<file path="src/rtl/hazard_forward_unit_pkg.sv">
// hazard_forward_unit_pkg: forwarding select codes, hazard FSM states and shared constants
package hazard_forward_unit_pkg;
    localparam logic [1:0] FWD_RF    = 2'b00;
    localparam logic [1:0] FWD_EXMEM = 2'b01;
    localparam logic [1:0] FWD_MEMWB = 2'b10;
    localparam int REG_ZERO = 0;
    typedef enum logic {IDLE, HOLD} state_t;
endpackage

</file>
<file path="src/rtl/hazard_forward_unit_fwd_select.sv">
// hazard_forward_unit_fwd_select: single-operand forwarding priority, newest producer wins
module hazard_forward_unit_fwd_select
    import hazard_forward_unit_pkg::*;
#(
    parameter int REG_W = 5
) (
    input  logic [REG_W-1:0] src,
    input  logic [REG_W-1:0] mem_dest,
    input  logic             mem_reg_write,
    input  logic             mem_mem_read,
    input  logic [REG_W-1:0] wb_dest,
    input  logic             wb_reg_write,
    output logic [1:0]       sel
);
    // r0 never forwards; a load in MEM has no data yet so only WB can supply it
    always_comb
        sel = (src == REG_W'(REG_ZERO)) ? FWD_RF :
              (mem_reg_write && !mem_mem_read && mem_dest == src) ? FWD_EXMEM :
              (wb_reg_write && wb_dest == src) ? FWD_MEMWB : FWD_RF;
endmodule

</file>
<file path="src/rtl/hazard_forward_unit.sv">
// hazard_forward_unit: EX operand forwarding plus load-use bubbles, memory freeze and stall accounting
module hazard_forward_unit
    import hazard_forward_unit_pkg::*;
#(
    parameter int NUM_SRC    = 2,
    parameter int REG_W      = 5,
    parameter int LU_PENALTY = 1,
    parameter int TIMEOUT    = 64,
    parameter int CNT_W      = 16
) (
    input  logic                     clk,
    input  logic                     rst_n,
    input  logic [NUM_SRC*REG_W-1:0] id_src,
    input  logic [NUM_SRC-1:0]       id_src_valid,
    input  logic [NUM_SRC*REG_W-1:0] ex_src,
    input  logic [REG_W-1:0]         ex_dest,
    input  logic                     ex_reg_write,
    input  logic                     ex_mem_read,
    input  logic [REG_W-1:0]         mem_dest,
    input  logic                     mem_reg_write,
    input  logic                     mem_mem_read,
    input  logic                     mem_ready,
    input  logic [REG_W-1:0]         wb_dest,
    input  logic                     wb_reg_write,
    output logic [NUM_SRC*2-1:0]     fwd_sel,
    output logic                     stall,
    output logic                     bubble,
    output logic                     freeze,
    output logic                     mem_timeout,
    output logic [CNT_W-1:0]         stall_cycles
);
    localparam int FW = $clog2(TIMEOUT + 1);

    state_t        state, state_n;
    logic [1:0]    hold_cnt, hold_n;
    logic [FW-1:0] frz_cnt;
    logic          frz_raw, lu, lu_hit, fsm_stall, fsm_bubble;

    for (genvar i = 0; i < NUM_SRC; i++) begin : g_fwd
        hazard_forward_unit_fwd_select #(.REG_W(REG_W)) u_sel (
            .src          (ex_src[i*REG_W +: REG_W]),
            .mem_dest     (mem_dest),
            .mem_reg_write(mem_reg_write),
            .mem_mem_read (mem_mem_read),
            .wb_dest      (wb_dest),
            .wb_reg_write (wb_reg_write),
            .sel          (fwd_sel[i*2 +: 2])
        );
    end

    assign frz_raw = mem_mem_read && !mem_ready;
    assign freeze  = rst_n && frz_raw;
    assign stall   = rst_n && (frz_raw || fsm_stall);
    assign bubble  = rst_n && fsm_bubble;

    // load-use: any valid ID operand reads the destination of a load sitting in EX
    always_comb begin
        lu_hit = 1'b0;
        for (int i = 0; i < NUM_SRC; i++)
            lu_hit |= id_src_valid[i] && (id_src[i*REG_W +: REG_W] == ex_dest);
        lu = ex_mem_read && ex_reg_write && (ex_dest != REG_W'(REG_ZERO)) && lu_hit;
    end

    // bubble sequencer; a freeze holds state and suppresses bubbles
    always_comb begin
        state_n    = state;
        hold_n     = hold_cnt;
        fsm_stall  = 1'b0;
        fsm_bubble = 1'b0;
        if (!frz_raw && (state == HOLD || lu)) begin
            fsm_stall  = 1'b1;
            fsm_bubble = 1'b1;
            if (state == HOLD) begin
                hold_n  = hold_cnt - 2'd1;
                state_n = (hold_cnt == 2'd1) ? IDLE : HOLD;
            end else if (LU_PENALTY > 1) begin
                hold_n  = 2'(LU_PENALTY - 1);
                state_n = HOLD;
            end
        end
    end

    // state, saturating freeze timer with sticky timeout, saturating stall counter
    always_ff @(posedge clk or negedge rst_n) begin
        if (!rst_n) begin
            state        <= IDLE;
            hold_cnt     <= '0;
            frz_cnt      <= '0;
            mem_timeout  <= 1'b0;
            stall_cycles <= '0;
        end else begin
            state        <= state_n;
            hold_cnt     <= hold_n;
            frz_cnt      <= !frz_raw ? '0 : (frz_cnt < FW'(TIMEOUT)) ? frz_cnt + 1'b1 : frz_cnt;
            mem_timeout  <= mem_timeout || (frz_raw && frz_cnt >= FW'(TIMEOUT - 1));
            stall_cycles <= (stall && !(&stall_cycles)) ? stall_cycles + 1'b1 : stall_cycles;
        end
    end
endmodule

</file>
<file path="config.mk">
export PLATFORM = asap7
export DESIGN_NAME = hazard_forward_unit
export DESIGN_NICKNAME = d
export VERILOG_FILES = /design/src/rtl/hazard_forward_unit_pkg.sv /design/src/rtl/hazard_forward_unit_fwd_select.sv /design/src/rtl/hazard_forward_unit.sv
export SDC_FILE = /design/constraint.sdc
export NUM_CORES = 1
export LEC_CHECK = 0
export ABC_AREA = 1
export BUFFER_PORTS_ARGS = -buffer_cell BUFx2_ASAP7_75t_R
export CORE_MARGIN = 2
export CORE_UTILIZATION = 35
export CORNER = BC
export CTS_BUF_LIST = BUFx8_ASAP7_75t_R
export CTS_CLUSTER_SIZE = 16
export DETAILED_ROUTE_END_ITERATION = 12
export GPL_TIMING_DRIVEN = 0
export HOLD_SLACK_MARGIN = 3.0
export PLACE_DENSITY_LB_ADDON = 0.08
export SETUP_SLACK_MARGIN = 15.0
export SYNTH_ARGS = -nofsm -noshare
export SYNTH_HDL_FRONTEND = slang
export SYNTH_HIERARCHICAL = 1
export SYNTH_MINIMUM_KEEP_SIZE = 0
export SYNTH_SLANG_ARGS = --single-unit
</file>
<file path="constraint.sdc">
# times in ps, capacitances in fF
create_clock -name clk -period 270 [get_ports clk]
set_input_delay 0 -clock clk [delete_from_list [all_inputs] [get_ports clk]]
set_output_delay 0 -clock clk [all_outputs]
set_load 1 [all_outputs]
</file>
## Yosys cells after proc, flatten, opt, wreduce, memory -nomap -nowiden

Index checks and enable logic that the tools add are counted.
W data, S select, Z words.

- Output and inout bits: 24
- Bits of input ports: 45
- Flip-flop bits (word level): 27

- Reductions and logical operators: 29
- Equal/unequal tests: 8
- Bitwise gates (word level): 1
- $add $sub $neg: 3
- Muxes and demuxes: 11
- Order comparisons: 2

Operator list:

| operator | number |
|---|---|
| $eq A5 B5 Y1 | 6 |
| $logic_and A1 B1 Y1 | 17 |
| $add A16 B1 Y16 const B | 1 |
| $reduce_and A16 Y1 | 1 |
| $mux W7 | 2 |
| $mux W2 | 6 |
| $logic_not A5 Y1 | 2 |
| $add A7 B1 Y7 const B | 1 |
| $ge A7 B6 Y1 const B | 1 |
| $lt A7 B7 Y1 const B | 1 |
| $reduce_bool A5 Y1 | 1 |
| $logic_not A1 Y1 | 4 |
| $logic_or A1 B1 Y1 | 3 |
| $mux W1 | 3 |
| $eq A2 B1 Y1 const B | 1 |
| $ne A2 B1 Y1 const B | 1 |
| $reduce_and A2 Y1 | 1 |
| $sub A2 B1 Y2 const B | 1 |
| $or A1 B1 Y1 | 1 |

## Logic depth before layout (Yosys ltp)

Gate-level depths: netlist of the first run.

- Depth in word-level cells: 10
- Gate-level depth with buffers: 11
- Mapped depth without buffers: 10

## Hierarchy

The synthesis of the first run kept the hierarchy.

Modules (own cells, without submodules):

| module | times used | area each (um^2) | cells each |
|---|---|---|---|
| hazard_forward_unit | 1 | 30.691 | 222 |
| hazard_forward_unit_fwd_select | 2 | 5.774 | 55 |

## Worst setup path before layout of the first run

No wires, ideal clock.

- Kind: reg2reg
- Start point: register stall_cycles[1]
- End point: register stall_cycles[10]
- Period minus slack after synthesis: 228.1 ps
- Required time: 255.1 ps
- Path buffers: 1
- Path slack: 41.9 ps
- Arrival time: 213.2 ps
- Stages on the path, launching flop included: 10
- Path through: DFFASRHQNx1 > NOR3x1 > NAND3x1 > NOR3x1 > NAND3x1 > NOR2x1 > AOI21x1 > BUFx6f > NAND2x1 > NAND2x2

- Word-level cells in the longest chain between the ends: 3

Ends and longest elaborated chain:

| item | line | RTL |
|---|---|---|
| start: declaration | hazard_forward_unit.sv:30 | `output logic [CNT_W-1:0] stall_cycles` |
| start signal: assignment | hazard_forward_unit.sv:96 | `stall_cycles <= (stall && !(&stall_cycles)) ? stall_cycles + 1'b1 : stall_cycles;` |
| parallel branches: the longest is 3 deep, another holds $add A16 B1 Y16 | -- |  |

Parallel ways; which one is timed is not known.
A chain may end at the register's enable or synchronous reset.

## Worst setup path in the final report of the first run

- Start point: register stall_cycles[4]
- End point: register stall_cycles[9]

Same word-level chain as after synthesis.

==> results of run 1 <==
==> metrics by stage <==
stage | power (W) | std cells
5_1_grt | 0.000575 | 522
4_1_cts | 0.000541 | 516
2_1_floorplan | 0.000374 | 358
6_report | 0.000550 | 522
3_5_place_dp | 0.000439 | 506
3_3_place_gp | 0.000437 | 506
==> what timing repair did <==
item,in CTS,in global routing
endpoints found under the hold margin,31,0
hold buffers,6,0
setup buffers,0,6
endpoints found under the setup margin,0,10
==> cell usage after synthesis <==
cell	instances	area, um2
INVx3	4	0.292
AO21x1	5	0.437
NAND3x2	2	0.583
BUFx12f	1	0.262
AOI21x1	10	1.17
NAND2x1	72	6.30
AND2x2	2	0.175
XNOR2x2	12	1.92
NOR2x2	12	1.75
BUFx6f	1	0.146
OR4x1	2	0.204
OR2x2	1	0.0875
AND3x1	8	0.700
XOR2x2	15	2.41
INVx1	54	2.36
NOR3x1	7	1.12
AOI221x1	1	0.204
NAND3x1	8	1.28
OAI21x1	9	1.05
AND3x4	1	0.204
AOI22x1	4	0.583
NAND2x2	25	3.65
OAI22x1	2	0.292
NOR3x2	1	0.292
OR3x1	1	0.0875
DFFASRHQNx1	27	10.2
INVx2	11	0.642
NOR2x1	23	2.01
TIEHIx1	1	0.0437
XNOR2x1	10	1.75
==> state kept, by name, summed over array words and instances (netlist names) <==
name and flops:
frz_cnt 7, hold_cnt 2, mem_timeout 1, stall_cycles 16, state 1
==> path summary, 6_finish.rpt <==
kind	depth (start not counted)	to	slack [ps]	startpoint
worst min-delay path	3	stall_cycles[2]$_DFFE_PN0P_	3	rst_n
worst max register to register	9	stall_cycles[9]$_DFFE_PN0P_	26	stall_cycles[4]$_DFFE_PN0P_
worst min register to register	1	mem_timeout$_DFF_PN0_	37	mem_timeout$_DFF_PN0_
min in group clk	6	state$_DFFE_PN0P_	4	ex_dest[4]
worst max-delay path	9	stall_cycles[9]$_DFFE_PN0P_	26	stall_cycles[4]$_DFFE_PN0P_
max in group asynchronous	3	frz_cnt[5]$_DFFE_PN0P_	244	rst_n
==> critical path: stages, from the launching register on <==
cell and delay, ps:
DFFASRHQNx1 59, INVx3 13, NAND3x1 21, NOR3x1 22
NAND3x1 28, NOR2x1 13, AOI21x1 25, BUFx6f 23
NAND2x1 12, NAND2x2 10
==> routing by layer <==
layer,up-vias,share of wire [%]
M7,-,0
M2,1520,42
M6,0,0
M4,31,8.2
M3,98,45
M5,0,4.1
M1,1167,-
==> layout make-up <==
class	instances	area, um2
clock buffer	3	0.525
sequential	27	10.2
tap	80	2.33
multi-input combinational	233	28.3
inverter	69	3.30
timing repair buffer	80	5.92
clock inverter	1	0.0437
tie	27	1.18
fill	700	65.6
buffer	2	0.408
==> power breakdown <==
| group | switching, W | internal [W] | leakage [nW] |
|---|---|---|---|
| Clock | 0.0000480 | 0.0000516 | 0.473 |
| Combinational | 0.000157 | 0.000140 | 26.6 |
| Sequential | 0.0000218 | 0.000133 | 2.82 |
| Total | 0.000226 | 0.000324 | 29.9 |
==> cells in the final DEF (no fill, tap or decap), types with 4 or more instances in the layout <==
master and n:
AND3x1 8, AO21x1 5, AOI21x1 10, AOI22x1 4, BUFx2 74, BUFx3 6, DFFASRHQNx1 27, INVx1 55
INVx2 11, INVx3 4, NAND2x1 72, NAND2x2 25, NAND3x1 8, NOR2x1 23, NOR2x2 12, NOR3x1 7
OAI21x1 9, TIEHIx1 27, XNOR2x1 10, XNOR2x2 12, XOR2x2 15
==> cell families (layout without fill, tap and decap cells) <==
| family | count (synthesis) | after routing | share of synthesized area, % |
|---|---|---|---|
| other | 1 | 27 | 0.104 |
| xor gates and xnor gates | 37 | 37 | 14.4 |
| buffers and inverters | 71 | 155 | 8.77 |
| and+or+nand+nor | 165 | 165 | 43.7 |
| AOI/OAI and AO/OA | 31 | 31 | 8.84 |
| DFF | 27 | 27 | 24.2 |
==> flow_summary.ini, run 1 <==
[timing]
slew_headroom_pct = 71.4
fin_ws_ps = 25.7
tightest_slew_ps = 91.5
timing.fmax_mhz = 4090
setup_viol = 0
maxSlewViolCount = 0
grt_setup_unrepaired = false
hold_viol_final = 0
skew_ps = 2.66
hold-worst-slack_ps = 2.71
fin_crit_sh_pct = 90.5
period_needed_ps = 244
fin_setup_tns_ps = 0

[layout]
final_util_pct = 44.3
nets = 488
final_area_um2 = 52.2
area_delta_synth_final_pct = 23.6
num_antenna_cells = 0
drive_above_1_share_pct = 38.7

[cts]
clockBufferDepth = 2
cts.repair.resized = 0
clockRootBuffer = BUFx8
clock-sinks = 27
clk_pin_slew_worst_paths_ps = 17
tritoncts = done
numCtsBuffers = 3
insertion_delay_ps = 36
cts_htree_levels = 1

[detailed_routing]
vias = 2816
wl_per_cell_um = 1.53
routed-wl-m3_um = 364
initialDrtViolationCount = 37
viasPerCell = 5.39
wl_m2_um = 337
wl_um = 801
drc = 0
wl_m4_um = 66
dr.pass1.iters = 4
drtAntennaViolNets = 0

[run]
maxCapViolations = 0

[pwr]
ir_worst_vdd_mv = 3.69
p_leak_nw = 29.9
power_density_nw_per_um2 = 10500

[placement]
placed_area_um2 = 50.7
portBuffers = 68
dp_hpwl_um = 679
gp_routability_congestion = 0.515
dp_slack_ps = 19.3

[synthesis]
syn-instance-count = 332
synth_area_per_cell_um2 = 0.127
synth_cell_types = 30
synth_warnings = 34
yosysSeqAreaShare_pct = 24.2
synth-seq-cells = 27
synthesis.area_um2 = 42.2

[global_routing]
track_usage_pct = 4.46
groute.layer.m3.usage_pct = 8.66
grt_overflow = 0
m4_usage_pct = 1.96
grt_util_m2_pct = 10.1
top_usage_layer = M2
grt_max_degree = 28
first_global_vias = 2797
grt_pass1_wl_um = 1350

[critical_path]
start_kind = flip-flop
worst-setup-path-type = reg2reg
cp.required_ps = 293
arrival_ps = 267
end_kind = flip-flop
path_max_fanout = 10

[floorplanning]
fp.dieW_um = 15.0
start_util_pct = 35.9
fp.dieH_um = 15.0
die_area_um2 = 225
coreArea_um2 = 118
row_count = 40
ios = 69

[worst_hold_path]
worstHoldPathType = in2async

[outcome]
status = completed
Power figures use the tool's default switching activity.
==> inputs of run 2 (changes only) <==
--- a/config.mk
+++ b/config.mk
@@ -5,7 +5,6 @@
 export SDC_FILE = /design/constraint.sdc
 export NUM_CORES = 1
 export LEC_CHECK = 0
-export ABC_AREA = 1
 export BUFFER_PORTS_ARGS = -buffer_cell BUFx2_ASAP7_75t_R
 export CORE_MARGIN = 2
 export CORE_UTILIZATION = 35
==> flow_summary.ini, run 2 <==
[global_routing]
track_usage_pct = 4.51
first_global_vias = 1964
grt_max_degree = 28
grt_overflow = 0
grt_pass1_wl_um = 970

[floorplanning]
die_area_um2 = 163
fp.dieH_um = 12.8
row_count = 31
start_util_pct = 36.9
fp.dieW_um = 12.8
coreArea_um2 = 72.8
ios = 69

[cts]
clockRootBuffer = BUFx8
numCtsBuffers = 3
tritoncts = done
clockBufferDepth = 2
clk_pin_slew_worst_paths_ps = 14
cts_htree_levels = 1
insertion_delay_ps = 35
clock-sinks = 27

[pwr]
sequentialPowerShare_pct = 38.0
switching_share_pct = 32.2
pwr-share-comb_pct = 43.1
ir_worst_vdd_mv = 2.97
power_frac_clock_pct = 18.9
p_leak_nw = 21.1
switchingPower_w = 0.000169
power_density_nw_per_um2 = 14300
p_int_w = 0.000354

[synthesis]
synth_most_common_cell = INVx1
syn-instance-count = 183
synth_top_area_share_pct = 38.1
synthTopCellsByCount = 29 x INVx1, 27 x DFFASRHQNx1, 22 x XNOR2x2
synth_warnings = 34
yosysSeqAreaShare_pct = 38.1
yosysTopAreaCell = DFFASRHQNx1
synth-seq-cells = 27
synth_area_per_cell_um2 = 0.147
synth_cell_types = 29
ys_dominant_reg_cell = DFFASRHQNx1
synth.top_cells.by_area = DFFASRHQNx1 38%, XNOR2x2 13%, XOR2x2 7.2%
synthesis.area_um2 = 26.8
synthArstFlopShare_pct = 100

[critical_path]
path_max_fanout = 7
arrival_ps = 270
end_kind = flip-flop
start_kind = flip-flop
worst-setup-path-type = reg2reg
cp.required_ps = 292

[timing]
grt_setup_unrepaired = false
maxSlewViolCount = 0
skew_ps = 1.54
slew_headroom_pct = 71.9
timing.fmax_mhz = 4040
fin_crit_sh_pct = 91.8
period_needed_ps = 248
hold_viol_final = 0
fin_ws_ps = 22.3
setup_viol = 0
fin_setup_tns_ps = 0
tightest_slew_ps = 89.9

[layout]
most-common-layout-cells = 74 x BUFx2, 30 x INVx1, 27 x DFFASRHQNx1, 27 x TIEHIx1, 22 x XNOR2x2
nets = 343
final_cells = 359
nFillCells = 422
top_regs = stall_cycles: 16 flops, frz_cnt: 7 flops, hold_cnt: 2 flops
area_delta_synth_final_pct = 36.7
drive_above_1_share_pct = 50.8
layout_commonest_cell = BUFx2
regArea_um2 = 10.2
largest_reg_flops = 16
final_util_pct = 50.4
multiInputGateArea_um2 = 15.1
regMostFlops = stall_cycles
num_antenna_cells = 0

[run]
maxCapViolations = 0

[detailed_routing]
drc = 0
initialDrtViolationCount = 25
wl_m4_um = 75
dr.pass1.iters = 3
wl_um = 604
wl_per_cell_um = 1.68
wl_m2_um = 232
drtAntennaViolNets = 0
routed-wl-m3_um = 258
viasPerCell = 5.49
vias = 1972

[placement]
place_inst = 339
portBuffers = 68
dp_slack_ps = -18.4
gp_routability_congestion = 0.524
dp_hpwl_um = 503

[worst_hold_path]
worstHoldPathType = in2async

[outcome]
status = completed
[run 2: final cells by class]
type                            count  share of cell area (%)
Multi-Input combinational cell    125                    41.3
Sequential cell                    27                    27.9
Timing Repair Buffer               84                    17.2
Tap cell                           62                    4.93
Inverter                           29                    3.46
Tie cell                           27                    3.22
Clock buffer                        3                    1.43
Buffer                              1                   0.397
Clock inverter                      1                   0.119
[run 2: metal layers]
metal / share of wire [%] / track usage (%) / up-vias
M1: - / - / 800
M4: 12 / 3.09 / 33
M6: 0 / 0 / 0
M7: 0 / 0 / -
M3: 43 / 8.30 / 93
M2: 38 / 8.91 / 1046
M5: 6.1 / 2.00 / 0
[run 2: repair_timing]
| item | in CTS | in global routing |
|---|---|---|
| setup buffers | 6 | 3 |
| setup endpoints to repair | 15 | 7 |
| pin swaps | 2 | 3 |
| cloned | 0 | 1 |
| hold buffers | 6 | 0 |
| hold endpoints to repair | 34 | 0 |
| resized for setup | 0 | 3 |
[run 2: logic make-up (layout without fill, tap and decap cells)]
family,after synthesis,after routing,synth area share (%)
simple gates,72,72,26.1
flops,27,27,38.1
xor+xnor,40,40,24.2
buf+inv,30,118,5.27
other cells,1,27,0.163
compound gates,13,13,6.14
[run 2: final timing paths]
check | start | to | slack [ps] | cells after the start
max in group asynchronous | rst_n | stall_cycles[6]$_DFFE_PN0P_ | 245 | 3
min in group clk | mem_mem_read | hold_cnt[0]$_DFFE_PN0P_ | 13 | 4
setup reg to reg | stall_cycles[2]$_DFFE_PN0P_ | stall_cycles[11]$_DFFE_PN0P_ | 22 | 8
hold / removal | rst_n | frz_cnt[3]$_DFFE_PN0P_ | 4 | 3
setup / recovery | stall_cycles[2]$_DFFE_PN0P_ | stall_cycles[11]$_DFFE_PN0P_ | 22 | 8
hold reg to reg | stall_cycles[14]$_DFFE_PN0P_ | stall_cycles[14]$_DFFE_PN0P_ | 47 | 2
[run 2: power by group through the flow]
stage / clock network, W / logic, W / registers [W]
2_1_floorplan: 0 / 0.000130 / 0.000206
3_3_place_gp: 0 / 0.000194 / 0.000212
3_5_place_dp: 0 / 0.000196 / 0.000212
4_1_cts: 0.000101 / 0.000228 / 0.000199
5_1_grt: 0.000105 / 0.000239 / 0.000201
6_report: 0.0000987 / 0.000225 / 0.000199
[run 2: critical path: stages (launching register included)]
cell and delay [ps]:
DFFASRHQNx1 43, OR5x1 37, OR5x2 37, OR4x1 28
INVx1 9, AO221x2 30, BUFx6f 17, OR4x2 15
XNOR2x1 15
[run 2: through the flow]
step	instance area, um2	hold WS [ps]	power [W]
detailed placement	34.7	18.1	0.000408
CTS	36.3	6.32	0.000528
finish	36.7	4.13	0.000523
global route	36.7	7.22	0.000545
global placement	34.7	18.3	0.000407
floorplan	28.0	-16.9	0.000337
==> inputs of run 3 (changes only) <==
--- a/config.mk
+++ b/config.mk
@@ -18,6 +18,4 @@
 export SETUP_SLACK_MARGIN = 15.0
 export SYNTH_ARGS = -nofsm -noshare
 export SYNTH_HDL_FRONTEND = slang
-export SYNTH_HIERARCHICAL = 1
-export SYNTH_MINIMUM_KEEP_SIZE = 0
 export SYNTH_SLANG_ARGS = --single-unit
==> flow_summary.ini, run 3 <==
[outcome]
status = completed

[cts]
tritoncts = done
clockRootBuffer = BUFx8
numCtsBuffers = 3
cts.repair.resized = 0
cts_htree_levels = 1
cts_setup_buffers = 0
clockBufferDepth = 2
clk_pin_slew_worst_paths_ps = 14
clock-sinks = 27
insertion_delay_ps = 36

[timing]
timing.fmax_mhz = 4210
slew_headroom_pct = 72.5
hold_viol_final = 0
setup_viol = 0
maxSlewViolCount = 0
period_needed_ps = 237
skew_ps = 1.98
fin_crit_sh_pct = 87.9
grt_setup_unrepaired = false
fin_setup_tns_ps = 0
tightest_slew_ps = 88.0

[layout]
num_antenna_cells = 0
nets = 337
multiInputGateArea_um2 = 15.4
nFillCells = 410
largest_reg_flops = 16
final_area_um2 = 36.3
regMostFlops = stall_cycles
layout_commonest_cell = BUFx2
drive_above_1_share_pct = 49.5
final_util_pct = 48.0
area_delta_synth_final_pct = 32.8
regArea_um2 = 10.2
top_regs = stall_cycles: 16 flops, frz_cnt: 7 flops, hold_cnt: 2 flops
most-common-layout-cells = 75 x BUFx2, 31 x INVx1, 31 x XNOR2x2

[floorplanning]
fp.dieW_um = 12.8
coreArea_um2 = 75.6
ios = 69
die_area_um2 = 165
fp.dieH_um = 12.8
start_util_pct = 36.1
row_count = 32

[detailed_routing]
drtAntennaViolNets = 0
viasPerCell = 5.69
dr.pass1.iters = 3
vias = 2021
wl_per_cell_um = 1.77
wl_um = 628
initialDrtViolationCount = 66
drc = 0

[synthesis]
synth-seq-cells = 27
yosysSeqAreaShare_pct = 37.5
synth_warnings = 1
synth_area_per_cell_um2 = 0.146
synthTopCellsByCount = 31 x XNOR2x2, 30 x INVx1, 27 x DFFASRHQNx1
synthesis.area_um2 = 27.3
synthArstFlopShare_pct = 100
yosysTopAreaCell = DFFASRHQNx1
ys_dominant_reg_cell = DFFASRHQNx1
synth_most_common_cell = XNOR2x2
synth_cell_types = 34
synth_top_area_share_pct = 37.5
syn-instance-count = 187
synth.top_cells.by_area = DFFASRHQNx1 37%, XNOR2x2 18%, INVx1 4.8%

[pwr]
power_density_nw_per_um2 = 15100
ir_worst_vdd_mv = 2.89
p_leak_nw = 21.2

[placement]
dp_hpwl_um = 532
portBuffers = 68
gp_routability_congestion = 0.539
placed_area_um2 = 35.3

[global_routing]
first_global_vias = 1978
grt_max_degree = 28
grt_pass1_wl_um = 1000
track_usage_pct = 4.68
grt_overflow = 0

[critical_path]
arrival_ps = 259
worst-setup-path-type = reg2reg
start_kind = flip-flop
end_kind = flip-flop
cp.required_ps = 291
path_max_fanout = 10

[worst_hold_path]
worstHoldPathType = in2reg

[run]
maxCapViolations = 0
run 3: path summary, 6_finish.rpt:
| check | start | end | slack [ps] | depth (start not counted) |
|---|---|---|---|---|
| worst max-delay path | stall_cycles[0]$_DFFE_PN0P_ | stall_cycles[5]$_DFFE_PN0P_ | 33 | 7 |
| worst min-delay path | mem_ready | frz_cnt[4]$_DFFE_PN0P_ | 5 | 4 |
| worst max register to register | stall_cycles[0]$_DFFE_PN0P_ | stall_cycles[5]$_DFFE_PN0P_ | 33 | 7 |
| worst min register to register | stall_cycles[10]$_DFFE_PN0P_ | stall_cycles[10]$_DFFE_PN0P_ | 43 | 1 |
| max in group asynchronous | rst_n | stall_cycles[3]$_DFFE_PN0P_ | 240 | 3 |
| min in group asynchronous | rst_n | hold_cnt[0]$_DFFE_PN0P_ | 9 | 3 |
run 3: layout make-up:
cell class              instances  share of cell area (%)
plain buffers                   2                   0.603
clock buffers                   3                    1.45
clock inverters                 1                   0.121
inverters                      32                    3.94
multi-input cells             125                    42.4
flip-flops and latches         27                    28.2
well taps                      64                    5.14
tie cells                      27                    3.26
repair buffers                 74                    14.9
run 3: logic make-up (layout without fill, tap and decap cells):
logic type	after synthesis	count (layout)	synth area share [%]
AO/OA/AOI/OAI	24	24	10.9
flip-flops	27	27	37.5
AND/OR/NAND/NOR	61	61	21.6
XOR/XNOR	40	40	23.8
buffers and inverters	34	112	6.03
other	1	27	0.160
run 3: metrics by stage:
stage                     hold slack, ps  std cells  total power, W  worst slack, ps
after floorplan                    -16.9        213        0.000378             47.6
after global placement              21.4        345        0.000453             33.1
after detailed placement            21.1        345        0.000454             34.0
after CTS                           4.92        355        0.000553             32.0
after global routing                7.33        355        0.000572             25.6
final                               5.02        355        0.000548             32.6
run 3: routing by layer:
| metal | vias to the layer above | global-route usage, % | routed length (um) |
|---|---|---|---|
| M7 | - | 0 | 0 |
| M6 | 0 | 0 | 0 |
| M5 | 0 | 1.51 | 21 |
| M4 | 20 | 4.64 | 118 |
| M3 | 117 | 7.82 | 254 |
| M2 | 1080 | 9.34 | 233 |
| M1 | 804 | - | - |
run 3: critical path: stages (launching register included):
cell         delay, ps
DFFASRHQNx1         53
OR4x2               38
OR4x1               35
OA221x2             25
AO21x2              24
BUFx6f              19
AND3x2              18
XNOR2x1              9
run 3: timing repair:
item | 4_1_cts | 5_1_grt
hold endpoints to repair | 32 | 0
setup endpoints to repair | 0 | 0
hold buffers | 6 | 0
run 3: power by group:
| part | switching [W] | leakage, nW | internal (W) |
|---|---|---|---|
| combinational | 0.000102 | 17.6 | 0.000126 |
| sequential | 0.0000386 | 3.16 | 0.000182 |
| clock | 0.0000475 | 0.473 | 0.0000516 |
